$ cat config.mk
export PLATFORM = asap7
export DESIGN_NAME = ring_decoder
export DESIGN_NICKNAME = d
export VERILOG_FILES = /design/src/rtl/ring_pkg.sv /design/src/rtl/ring_onehot_enc.sv /design/src/rtl/ring_decoder.sv
export SDC_FILE = /design/constraint.sdc
export NUM_CORES = 1
export LEC_CHECK = 0
export ABC_AREA = 1
export BUFFER_PORTS_ARGS = -buffer_cell BUFx2_ASAP7_75t_R
export CAP_MARGIN = 20
export CORE_AREA = 1 1 6.7 6.9
export CORNER = BC
export DETAILED_ROUTE_END_ITERATION = 10
export DIE_AREA = 0 0 7.7 7.9
export PLACE_DENSITY_LB_ADDON = 0.3
export SLEW_MARGIN = 20
export SYNTH_ARGS = -nofsm -noshare
export SYNTH_HDL_FRONTEND = slang
export SYNTH_SLANG_ARGS = --single-unit
$ cat constraint.sdc
# times in ps, capacitances in fF
create_clock -name clk -period 480 [get_ports clk]
set_input_delay 72 -clock clk [delete_from_list [all_inputs] [get_ports clk]]
set_output_delay 72 -clock clk [all_outputs]
set_load 2 [all_outputs]
$ cat src/rtl/ring_pkg.sv
// Shared types and helpers for the ring-code decoder: FSM states and
// width-independent one-hot / successor-index functions.
package ring_pkg;

  typedef enum logic [1:0] {
    ST_HUNT    = 2'd0,
    ST_CONFIRM = 2'd1,
    ST_LOCKED  = 2'd2
  } state_t;

  // Operates on a zero-extended 32-bit copy so one function serves any WIDTH <= 32.
  function automatic logic is_onehot(input logic [31:0] v);
    return (v != '0) && ((v & (v - 32'd1)) == '0);
  endfunction

  function automatic logic [31:0] next_idx(input logic [31:0] cur, input logic [31:0] width);
    return (cur >= width - 32'd1) ? 32'd0 : cur + 32'd1;
  endfunction

endpackage

$ cat src/rtl/ring_onehot_enc.sv
// Combinational one-hot to binary encoder; valid_o is low for zero or
// multi-bit codes, in which case idx_o is not meaningful.
module ring_onehot_enc
  import ring_pkg::*;
#(
  parameter int WIDTH = 4,
  parameter int IDX_W = $clog2(WIDTH)
) (
  input  logic [WIDTH-1:0] ring_i,
  output logic [IDX_W-1:0] idx_o,
  output logic             valid_o
);

  always_comb begin
    idx_o = '0;
    for (int unsigned i = 0; i < WIDTH; i++) begin
      if (ring_i[i]) idx_o = IDX_W'(i);
    end
  end

  assign valid_o = is_onehot(32'(ring_i));

endmodule

$ cat src/rtl/ring_decoder.sv
// Ring-code monitor: decodes each sampled one-hot code, locks after LOCK_N
// consecutive correct advances, and flags/counts code or sequence errors.
module ring_decoder
  import ring_pkg::*;
#(
  parameter int WIDTH  = 4,
  parameter int IDX_W  = $clog2(WIDTH),
  parameter int LOCK_N = 2,
  parameter int ERR_W  = 8
) (
  input  logic             clk,
  input  logic             rst,
  input  logic [WIDTH-1:0] ring_in,
  input  logic             ring_vld,
  output logic [IDX_W-1:0] idx,
  output logic             idx_vld,
  output logic             locked,
  output logic             wrap,
  output logic             err,
  output logic [ERR_W-1:0] err_cnt
);

  localparam int GOOD_W = $clog2(LOCK_N + 1);

  state_t             state_q, state_d;
  logic [GOOD_W-1:0]  good_q, good_d, good_inc;
  logic [IDX_W-1:0]   idx_q, idx_d, nxt_idx, enc_idx;
  logic               idx_vld_q, idx_vld_d;
  logic               wrap_q, wrap_d;
  logic               err_q, err_d;
  logic [ERR_W-1:0]   cnt_q, cnt_d;
  logic               enc_valid, expected;

  ring_onehot_enc #(
    .WIDTH (WIDTH),
    .IDX_W (IDX_W)
  ) u_enc (
    .ring_i  (ring_in),
    .idx_o   (enc_idx),
    .valid_o (enc_valid)
  );

  assign nxt_idx  = IDX_W'(next_idx(32'(idx_q), 32'(WIDTH)));
  assign expected = (enc_idx == nxt_idx);
  assign good_inc = good_q + GOOD_W'(1);

  always_comb begin
    state_d   = state_q;
    good_d    = good_q;
    idx_d     = idx_q;
    idx_vld_d = idx_vld_q;
    wrap_d    = 1'b0;
    err_d     = 1'b0;

    if (ring_vld) begin
      idx_vld_d = enc_valid;
      if (enc_valid) idx_d = enc_idx;

      unique case (state_q)
        ST_HUNT: begin
          if (enc_valid) begin
            state_d = ST_CONFIRM;
            good_d  = '0;
          end else begin
            err_d = 1'b1;
          end
        end
        ST_CONFIRM: begin
          if (!enc_valid) begin
            state_d = ST_HUNT;
            good_d  = '0;
            err_d   = 1'b1;
          end else if (expected) begin
            if (good_inc == GOOD_W'(LOCK_N)) begin
              state_d = ST_LOCKED;
              good_d  = '0;
            end else begin
              good_d = good_inc;
            end
          end else begin
            // Not yet locked: silently restart the confirm run at the new index.
            good_d = '0;
          end
        end
        ST_LOCKED: begin
          if (!enc_valid) begin
            state_d = ST_HUNT;
            err_d   = 1'b1;
          end else if (expected) begin
            wrap_d = (idx_q == IDX_W'(WIDTH - 1));
          end else begin
            state_d = ST_CONFIRM;
            good_d  = '0;
            err_d   = 1'b1;
          end
        end
        default: begin
          state_d = ST_HUNT;
          good_d  = '0;
        end
      endcase
    end

    cnt_d = cnt_q;
    if (err_d && (cnt_q != '1)) cnt_d = cnt_q + ERR_W'(1);
  end

  always_ff @(posedge clk or negedge rst) begin
    if (!rst) begin
      state_q   <= ST_HUNT;
      good_q    <= '0;
      idx_q     <= '0;
      idx_vld_q <= 1'b0;
      wrap_q    <= 1'b0;
      err_q     <= 1'b0;
      cnt_q     <= '0;
    end else begin
      state_q   <= state_d;
      good_q    <= good_d;
      idx_q     <= idx_d;
      idx_vld_q <= idx_vld_d;
      wrap_q    <= wrap_d;
      err_q     <= err_d;
      cnt_q     <= cnt_d;
    end
  end

  assign idx     = idx_q;
  assign idx_vld = idx_vld_q;
  assign locked  = (state_q == ST_LOCKED);
  assign wrap    = wrap_q;
  assign err     = err_q;
  assign err_cnt = cnt_q;

endmodule
==> results of run 1 <==
cells in the mapped netlist (2+ instances only):
cell type,number
NAND3x1_ASAP7_75t_R,5
AND2x2_ASAP7_75t_R,3
NOR3x2_ASAP7_75t_R,2
AOI21x1_ASAP7_75t_R,15
NAND2x1_ASAP7_75t_R,14
DFFASRHQNx1_ASAP7_75t_R,17
NAND2x2_ASAP7_75t_R,3
AO21x1_ASAP7_75t_R,6
OAI21x1_ASAP7_75t_R,10
INVx2_ASAP7_75t_R,4
INVx1_ASAP7_75t_R,23
NOR2x1_ASAP7_75t_R,19
NOR2x2_ASAP7_75t_R,3
XOR2x2_ASAP7_75t_R,6
metrics by stage:
stage	hold WS [ps]	power [uW]	instances	cell area, um2	utilization [%]
3_5_place_dp	37.5	247	218	22.1	68.8
2_1_floorplan	34.5	222	158	19.7	-
5_1_grt	38.5	283	222	22.4	69.7
4_1_cts	37.6	274	222	22.4	69.7
3_3_place_gp	35.5	245	218	22.1	68.8
6_report	37.4	272	222	22.4	69.7
layout make-up:
cell class,count,area [um2],area share [%]
Multi-Input combinational cell,93,10.8,48.4
Sequential cell,17,6.44,28.8
Timing Repair Buffer,20,1.46,6.51
Inverter,29,1.40,6.25
Tap cell,42,1.22,5.47
Tie cell,17,0.744,3.32
Clock buffer,4,0.292,1.30
power by group through the flow:
stage | Combinational, uW | Sequential, uW | Clock (uW)
finish | 155 | 90.1 | 27.6
global route | 162 | 91.3 | 29.4
CTS | 156 | 90.2 | 28.1
detailed placement | 156 | 91.7 | 0
global placement | 154 | 91.2 | 0
floorplan | 136 | 86.0 | 0
placed cells by master, fill, tap and decap left out, types with 6 or more instances in the layout:
| cell type | netlist | routed |
|---|---|---|
| NOR2x1_ASAP7_75t_R | 19 | 19 |
| NAND2x1_ASAP7_75t_R | 14 | 14 |
| XOR2x2_ASAP7_75t_R | 6 | 6 |
| AOI21x1_ASAP7_75t_R | 15 | 15 |
| BUFx2_ASAP7_75t_R | 0 | 24 |
| DFFASRHQNx1_ASAP7_75t_R | 17 | 17 |
| AO21x1_ASAP7_75t_R | 6 | 6 |
| OAI21x1_ASAP7_75t_R | 10 | 10 |
| INVx1_ASAP7_75t_R | 23 | 23 |
| TIEHIx1_ASAP7_75t_R | 1 | 17 |
critical path, cell delays in order, from the launching register on:
cell and delay [ps]:
DFFASRHQNx1_ASAP7_75t_R 50, INVx1_ASAP7_75t_R 19, NOR2x1_ASAP7_75t_R 22, BUFx2_ASAP7_75t_R 23
state kept, by name (all words and copies together), names as in the netlist:
name     flops
idx_vld      1
idx          2
state_q      2
err_cnt      8
err          1
wrap         1
good_q       2
final timing paths:
path / end / from / slack [ps] / cells past startpoint
setup / recovery: locked / state_q[0] / 261 / 3
setup reg to reg: err_cnt[2] / idx[1] / 280 / 7
max in group asynchronous: good_q[0] / rst / 425 / 1
min in group asynchronous: err_cnt[3] / rst / 43 / 1
hold / removal: good_q[1] / good_q[1] / 37 / 1
hold reg to reg: good_q[1] / good_q[1] / 37 / 1
layer usage:
layer | wire, um | part of all wire [%] | GRT usage (%)
M5 | 10 | 3.5 | 1.88
M6 | 0 | 0 | 0
M2 | 103 | 36 | 14.5
M3 | 145 | 51 | 12.5
M4 | 24 | 8.5 | 1.71
M7 | 0 | 0 | 0
kinds of logic (layout without fill, tap and decap cells):
| family | Yosys count | after routing |
|---|---|---|
| and+or+nand+nor | 54 | 54 |
| AOI/OAI and AO/OA | 33 | 33 |
| buffers and inverters | 31 | 53 |
| DFF | 17 | 17 |
| xor gates and xnor gates | 6 | 6 |
| other | 1 | 17 |
==> PnR_summary.wiki, run 1 <==
{| class="wikitable"
! Metric !! Value
|-
| First-pass GRT wire length || 499 um
|-
| Worst Setup Path Type || reg2out
|-
| Clock transition at path regs || 22 ps
|-
| Clock latency reported for the late side of the worst-skew pair || 32 ps
|-
| Worst slew pin tran || 81.4 ps
|-
| Clock tree from TritonCTS || done
|-
| Estimated wirelength of the detail-placed design || 246 um
|-
| Rows || 21
|-
| Pwr Density || 12200 nW/um2
|-
| Die width || 7.70 um
|-
| Proportion of total power due to net switching || 49.3%
|-
| # resized after CTS || 0
|-
| Comb power frac || 56.8%
|-
| Post-synthesis share of cell area spent on xor and xnor gates || 5.07%
|-
| Cell area after synthesis || 19.0 um2
|-
| Per-cell via count in the routed design || 5.58
|-
| DRC || 0
|-
| Overall routing resource usage || 6.28%
|-
| Hold buffers post-CTS || 0
|-
| Pre-Repair DR Iteration Count || 3
|-
| Final setup fails || 0
|-
| Starting Density || 59.0%
|-
| # H-tree levels || 1
|-
| Worst min-delay path class || reg2reg
|-
| Die outline height || 7.90 um
|-
| Main area contributors after synthesis || DFFASRHQNx1_ASAP7_75t_R, AOI21x1_ASAP7_75t_R, NOR2x1_ASAP7_75t_R
|-
| Overall via count from detail_route || 1239
|-
| Gp weighted congestion || 0.483
|-
| Required arrival time at the worst endpoint || 408 ps
|-
| Part of the power in registers || 33.1%
|-
| Number of sinks on the clock net || 17
|-
| Final clock period utilization by the worst path || 45.7%
|-
| Max frequency || 4560 MHz
|-
| Max Cap Viol || 0
|-
| Number of antenna-violating nets in the routed design || 0
|-
| Area share of the largest cell type after synthesis || 34.0%
|-
| Sequential-to-total area share from yosys stat || 34.0%
|-
| Share of flip-flops with an asynchronous set or reset || 100%
|-
| Biggest area consumer among synthesized cells || DFFASRHQNx1_ASAP7_75t_R
|-
| Min Clock Period, post-route || 219 ps
|-
| Worst slack at placement || 230 ps
|-
| Register bit total from synthesis || 17
|-
| Post-synthesis average cell area || 0.134 um2
|-
| Outcome || finished clean
|-
| Cell count after synthesis || 142
|-
| Core Area || 32.1 um2
|-
| Min setup slack post-route || 261 ps
|-
| Vias in the first global route || 1173
|-
| Worst Clk Skew || 2.20 ps
|-
| Layout Nets || 188
|-
| Antenna cell count || 0
|-
| Worst Setup Start Kind || flop
|-
| Final WL || 283 um
|-
| CTS max path bufs || 2
|-
| Compound-gate portion of the synthesized area || 19.4%
|-
| Adder-Cell Fraction of Synth Area || 0%
|-
| P_sw || 134 uW
|-
| Number of ports placed on the die boundary || 21
|-
| Buffer cell driving the clock tree root || BUFx2_ASAP7_75t_R
|-
| Share of layout cells above drive strength 1 || 27.8%
|-
| Highest net fanout along the worst path || 5
|-
| Post-CTS setup buffer count || 0
|-
| Maximum number of pins on one net before global-route repair || 18
|-
| Pins over their slew limit || 0
|-
| Worst vdd ir || 6.74 mV
|-
| CP Capture Type || primary output
|-
| Syn. warnings || 1
|-
| Arrival time of the worst setup path || 147 ps
|-
| Yosys cell types || 26
|-
| Internal cell power || 138 uW
|-
| Unrepaired setup endpoints after global routing || false
|-
| Largest family of logic cells by synthesized area || simple AND/OR/NAND/NOR gates
|-
| Cell leakage power || 0.0104 uW
|-
| Inserted Clock Buffers || 3
|-
| DR iter-0 viols || 30
|-
| Remaining global-route overflow || 0
|-
| Fraction of the mapped netlist area in simple logic gates || 32.7%
|-
| Slew margin rel. || 74.6%
|-
| Area Growth Syn to Fin || 18.1%
|-
| Final Hold Vio Count || 0
|-
| Dominant synthesized flop cell || DFFASRHQNx1_ASAP7_75t_R
|-
| Die ar. || 60.8 um2
|-
| Setup total negative slack || 0 ps
|-
| Number of fill cells in the layout || 154
|-
| Number of buffers inserted by port buffering || 20
|-
| Fraction of power consumed by the clock network || 10.1%
|-
| Routed wire length per instance || 1.27 um
|}
(Power assumes the default switching activity.)
==> inputs of run 2 (changes only) <==
--- a/config.mk
+++ b/config.mk
@@ -8,10 +8,10 @@
 export ABC_AREA = 1
 export BUFFER_PORTS_ARGS = -buffer_cell BUFx2_ASAP7_75t_R
 export CAP_MARGIN = 20
-export CORE_AREA = 1 1 6.7 6.9
+export CORE_AREA = 1 1 6.9 7.1
 export CORNER = BC
 export DETAILED_ROUTE_END_ITERATION = 10
-export DIE_AREA = 0 0 7.7 7.9
+export DIE_AREA = 0 0 7.9 8.1
 export PLACE_DENSITY_LB_ADDON = 0.3
 export SLEW_MARGIN = 20
 export SYNTH_ARGS = -nofsm -noshare
==> constraint.sdc (replaced) <==
# times in ps, capacitances in fF
create_clock -name clk -period 215 [get_ports clk]
set_input_delay 32.25 -clock clk [delete_from_list [all_inputs] [get_ports clk]]
set_output_delay 32.25 -clock clk [all_outputs]
set_load 2 [all_outputs]
==> run 2 against run 1 <==
Highest routed layer unchanged. Largest cell class unchanged. Register-to-register slack got worse by 260 ps. Non-clock buffer count increased by 2. Worst setup slack got worse by 240 ps. Clock power increased by 130%. First-iteration DRC count increased by 3.3%. Routed wire length increased by 9.5%. Utilization decreased by 4.3 points.
==> PnR_summary.wiki, run 2 (synthesis results as in run 1) <==
{| class="wikitable"
! Metric !! Value
|-
| Starting Density || 54.8%
|-
| First-pass GRT wire length || 531 um
|-
| Gp weighted congestion || 0.496
|-
| Worst vdd ir || 16.3 mV
|-
| Per-cell via count in the routed design || 5.37
|-
| Overall via count from detail_route || 1214
|-
| Worst Clk Skew || 3.03 ps
|-
| Fraction of power consumed by the clock network || 10.3%
|-
| Buffer cell driving the clock tree root || BUFx2_ASAP7_75t_R
|-
| End of the worst register-to-register path || err_cnt[5]
|-
| Outcome || finished clean
|-
| Die outline height || 8.10 um
|-
| Number of ports placed on the die boundary || 21
|-
| Clock transition at path regs || 23 ps
|-
| Max Cap Viol || 0
|-
| DRC || 0
|-
| Setup total negative slack || 0 ps
|-
| P_sw || 305 uW
|-
| Number of fill cells in the layout || 203
|-
| Longest individual stage delay on the worst path || 52 ps
|-
| Share of layout cells above drive strength 1 || 28.6%
|-
| DR iter-0 viols || 31
|-
| Number of flip-flops in the largest register || 8
|-
| Area Growth Syn to Fin || 19.4%
|-
| Worst path most repeated cell || NOR2x1_ASAP7_75t_R
|-
| Vias in the first global route || 1234
|-
| Internal cell power || 315 uW
|-
| FF-to-FF setup slack || 19 ps
|-
| Proportion of total power due to net switching || 49.2%
|-
| Clock latency reported for the late side of the worst-skew pair || 34 ps
|-
| Unrepaired setup endpoints after global routing || false
|-
| Overall routing resource usage || 6.62%
|-
| Pre-Repair DR Iteration Count || 2
|-
| Highest net fanout along the worst path || 7
|-
| Maximum number of pins on one net before global-route repair || 18
|-
| Inserted Clock Buffers || 3
|-
| Layout Nets || 190
|-
| Max frequency || 5100 MHz
|-
| Final Hold Vio Count || 0
|-
| Final setup fails || 0
|-
| Critical Path, Cell by Cell || INVx1 > NOR2x1 > NOR2x1 > OAI21x1 > AOI21x1 > BUFx3 > NAND3x1 > NAND2x1
|-
| # H-tree levels || 1
|-
| Number of antenna-violating nets in the routed design || 0
|-
| Die width || 7.90 um
|-
| Worst slew pin tran || 55.1 ps
|-
| Leading cell type in the layout, fill and taps excluded || BUFx2_ASAP7_75t_R
|-
| Final WL || 310 um
|-
| Worst Setup Start Kind || flop
|-
| Cell leakage power || 0.0106 uW
|-
| Clock tree from TritonCTS || done
|-
| CP Capture Type || flop
|-
| Pwr Density || 27400 nW/um2
|-
| Part of the power in registers || 31.9%
|-
| Post-CTS setup buffer count || 0
|-
| Number of cells on the worst reg-to-reg path || 8
|-
| Rows || 22
|-
| Worst Hold Margin || 2.08 ps
|-
| Number of buffers inserted by port buffering || 20
|-
| Pins over their slew limit || 0
|-
| Remaining global-route overflow || 0
|-
| Routed wire length per instance || 1.37 um
|-
| Slew margin rel. || 82.8%
|-
| Crit path max-delay cell type || DFFASRHQNx1_ASAP7_75t_R
|-
| Arrival time of the worst setup path || 216 ps
|-
| # resized after CTS || 0
|-
| Most frequent cells in the layout || BUFx2_ASAP7_75t_R, INVx1_ASAP7_75t_R, NOR2x1_ASAP7_75t_R
|-
| Die ar. || 64.0 um2
|-
| Antenna cell count || 0
|-
| Required arrival time at the worst endpoint || 235 ps
|-
| CTS max path bufs || 2
|-
| Number of sinks on the clock net || 17
|-
| Min Clock Period, post-route || 196 ps
|-
| Comb power frac || 57.8%
|-
| Estimated wirelength of the detail-placed design || 262 um
|-
| Worst min-delay path class || in2async
|-
| Final clock period utilization by the worst path || 91.2%
|-
| Start of the worst register-to-register path || idx[0]
|-
| Hold buffers post-CTS || 0
|-
| Worst Setup Path Type || reg2reg
|-
| Core Area || 34.6 um2
|}
==> run 2: cell types whose count changed in the layout (fill, tap and decap cells not counted) <==
cell               change
BUFx3_ASAP7_75t_R      +2
==> run 2: per-layer routing <==
| metal | up-vias | routed length [um] | GRT usage, % |
|---|---|---|---|
| M1 | 500 | - | - |
| M2 | 653 | 112 | 14.3 |
| M3 | 47 | 160 | 13.4 |
| M4 | 14 | 24 | 2.09 |
| M5 | 0 | 12 | 2.64 |
| M6 | 0 | 0 | 0 |
| M7 | - | 0 | 0 |
==> run 2: layout make-up <==
type	instances	area, um2	area share (%)
Clock buffer	4	0.292	1.29
Inverter	29	1.40	6.18
Multi-Input combinational cell	93	10.8	47.9
Sequential cell	17	6.44	28.5
Tap cell	44	1.28	5.67
Tie cell	17	0.744	3.28
Timing Repair Buffer	22	1.63	7.21
==> run 2: power groups by stage <==
| stage | clock network (uW) | logic, uW | registers, uW |
|---|---|---|---|
| finish | 63.7 | 359 | 198 |
| detailed placement | 0 | 361 | 201 |
| global placement | 0 | 355 | 200 |
| CTS | 65.5 | 362 | 198 |
| floorplan | 0 | 305 | 192 |
| global route | 68.8 | 376 | 200 |
==> run 2: worst max-delay path: cells and delay by family, from the launching register on <==
family | cells | cell delay [ps]
and+or+nand+nor | 4 | 46
buffers and inverters | 2 | 47
DFF | 1 | 52
AOI/OAI and AO/OA | 2 | 34
==> run 2: worst max path at each step <==
stage / start / to
after floorplan: err_cnt[1] / err_cnt[0]
final: idx[0] / err_cnt[5]
after detailed placement: ring_in[2] / err_cnt[1]
after CTS: idx[0] / err_cnt[5]
after global routing: idx[0] / err_cnt[5]
after global placement: ring_in[2] / err_cnt[1]
==> run 2: per-stage QoR <==
step	power (uW)	utilization, %	cell area, um2	instances	setup slack, ps
after floorplan	497	-	19.7	158	39.8
after global placement	554	64.5	22.4	222	15.2
after detailed placement	563	64.5	22.4	222	10.1
after CTS	626	65.4	22.6	226	19.2
after global routing	645	65.4	22.6	226	12.3
final	620	65.4	22.6	226	19.0
==> inputs of run 3 (changes only) <==
--- a/config.mk
+++ b/config.mk
@@ -8,10 +8,11 @@
 export ABC_AREA = 1
 export BUFFER_PORTS_ARGS = -buffer_cell BUFx2_ASAP7_75t_R
 export CAP_MARGIN = 20
-export CORE_AREA = 1 1 6.9 7.1
+export CORE_AREA = 1 1 7.2 6.8
 export CORNER = BC
+export CTS_CLUSTER_SIZE = 14
 export DETAILED_ROUTE_END_ITERATION = 10
-export DIE_AREA = 0 0 7.9 8.1
+export DIE_AREA = 0 0 8.2 7.8
 export PLACE_DENSITY_LB_ADDON = 0.3
 export SLEW_MARGIN = 20
 export SYNTH_ARGS = -nofsm -noshare
==> run 3 against run 2 <==
Worst setup slack improved by 3.1 ps. Final cell count decreased by 0.88%. Hold slack lost 0.062 ps. Critical path depth is the same. Flip-flop and latch count unchanged. Count of clock-buffer cells in the layout did not move. Power up 4.2%. Largest cell class unchanged. Design area is 0.45% higher.
==> PnR_summary.wiki, run 3 (synthesis results as in run 1) <==
{| class="wikitable"
! Metric !! Value
|-
| Final WL || 298 um
|-
| Number of sinks on the clock net || 17
|-
| Design Power || 646 uW
|-
| Clock tree from TritonCTS || done
|-
| Max frequency || 5180 MHz
|-
| Overall via count from detail_route || 1241
|-
| Setup total negative slack || 0 ps
|-
| Vias in the first global route || 1252
|-
| # H-tree levels || 1
|-
| CTS max path bufs || 2
|-
| Dpl cells || 220
|-
| Finished Cell Area || 22.7 um2
|-
| Unrepaired setup endpoints after global routing || false
|-
| Worst Setup Start Kind || flop
|-
| Number of buffers inserted by port buffering || 20
|-
| Min setup slack post-route || 22.1 ps
|-
| CP Capture Type || flop
|-
| Cell family with the largest share of critical-path delay || flip-flops
|-
| Layout Nets || 190
|-
| Remaining global-route overflow || 0
|-
| Area taken by flip-flops and latches || 6.44 um2
|-
| Worst Setup Path Type || reg2reg
|-
| Outcome || finished clean
|-
| Pwr Density || 28400 nW/um2
|-
| First-pass GRT wire length || 527 um
|-
| Final setup fails || 0
|-
| Required arrival time at the worst endpoint || 236 ps
|-
| Worst slack at placement || 12.0 ps
|-
| Die ar. || 64.0 um2
|-
| Arrival time of the worst setup path || 214 ps
|-
| Hold buffers post-CTS || 0
|-
| Number of antenna-violating nets in the routed design || 0
|-
| Total area of multi-input combinational cells || 10.8 um2
|-
| Inserted Clock Buffers || 3
|-
| Cell leakage power || 0.0107 uW
|-
| Overall routing resource usage || 6.53%
|-
| Clock transition at path regs || 23 ps
|-
| Estimated wirelength of the detail-placed design || 256 um
|-
| DRC || 0
|-
| Cell Area, Placed || 22.3 um2
|-
| Final clock period utilization by the worst path || 89.7%
|-
| Longest individual stage delay on the worst path || 52 ps
|-
| Highest net fanout along the worst path || 6
|-
| Pre-Repair DR Iteration Count || 4
|-
| Per-cell via count in the routed design || 5.54
|-
| Area Growth Syn to Fin || 19.9%
|-
| Core Area || 34.9 um2
|-
| Number of fill cells in the layout || 191
|-
| Number of ports placed on the die boundary || 21
|-
| Maximum number of pins on one net before global-route repair || 18
|-
| Max Cap Viol || 0
|-
| Post-CTS setup buffer count || 0
|-
| Total buffers and inverters traversed by the critical path || 2
|-
| Worst slew pin tran || 55.8 ps
|-
| Fin cells || 224
|-
| Die outline height || 7.80 um
|-
| Routed wire length per instance || 1.33 um
|-
| # resized after CTS || 0
|-
| Share of layout cells above drive strength 1 || 28.6%
|-
| Worst vdd ir || 7.42 mV
|-
| Antenna cell count || 0
|-
| Critical Path, Cell by Cell || INVx1 > NOR2x1 > NOR2x1 > OAI21x1 > AOI21x1 > BUFx3 > NAND3x1 > NAND2x1
|-
| Worst Clk Skew || 2.10 ps
|-
| Starting Density || 54.3%
|-
| Rows || 21
|-
| Gp weighted congestion || 0.509
|-
| Most frequent cells in the layout || INVx1_ASAP7_75t_R, BUFx2_ASAP7_75t_R, NOR2x1_ASAP7_75t_R
|-
| Crit path max-delay cell type || DFFASRHQNx1_ASAP7_75t_R
|-
| Final Hold Vio Count || 0
|-
| DR iter-0 viols || 27
|-
| Die width || 8.20 um
|-
| Min Clock Period, post-route || 193 ps
|-
| Number of flip-flops in the largest register || 8
|-
| Clock latency reported for the late side of the worst-skew pair || 33 ps
|-
| Worst path most repeated cell || NOR2x1_ASAP7_75t_R
|-
| Pins over their slew limit || 0
|-
| Slew margin rel. || 82.6%
|-
| Worst min-delay path class || in2async
|-
| Buffer cell driving the clock tree root || BUFx2_ASAP7_75t_R
|}
==> run 3: worst paths after layout <==
kind	endpoint	cells past startpoint	startpoint	slack (ps)
worst max-delay path	err_cnt[0]	8	idx[0]	22
worst min-delay path	state_q[1]	1	rst	2
worst max register to register	err_cnt[0]	8	idx[0]	22
worst min register to register	good_q[1]	1	good_q[1]	38
max in group asynchronous	wrap	1	rst	201
min in group clk	idx_vld	2	ring_vld	6
==> run 3: per-layer routing <==
| metal | global-route usage (%) | wire length (um) | vias up |
|---|---|---|---|
| M7 | 0 | 0 | - |
| M4 | 2.00 | 24 | 14 |
| M1 | - | - | 499 |
| M5 | 2.66 | 13 | 0 |
| M2 | 14.5 | 113 | 674 |
| M3 | 13.0 | 145 | 54 |
| M6 | 0 | 0 | 0 |
==> run 3: layout make-up <==
| cell class | count | area share [%] |
|---|---|---|
| clock buffers | 4 | 1.99 |
| multi-input cells | 93 | 47.7 |
| flip-flops and latches | 17 | 28.3 |
| inverters | 29 | 6.15 |
| repair buffers | 22 | 7.18 |
| tie cells | 17 | 3.27 |
| well taps | 42 | 5.38 |
==> run 3: report_power, final <==
group,switching (uW),total [uW],internal [uW],leakage (uW)
clock network,40.5,90.7,50.3,0.000359
logic,219,358,139,0.00851
registers,46.6,198,151,0.00187
total,306,646,340,0.0107
==> run 3: stage by stage <==
step	util (%)	hold slack, ps
after CTS	65.2	1.40
after floorplan	-	15.3
after global placement	63.9	36.0
final	65.2	2.01
after global routing	65.2	1.53
after detailed placement	63.9	37.9
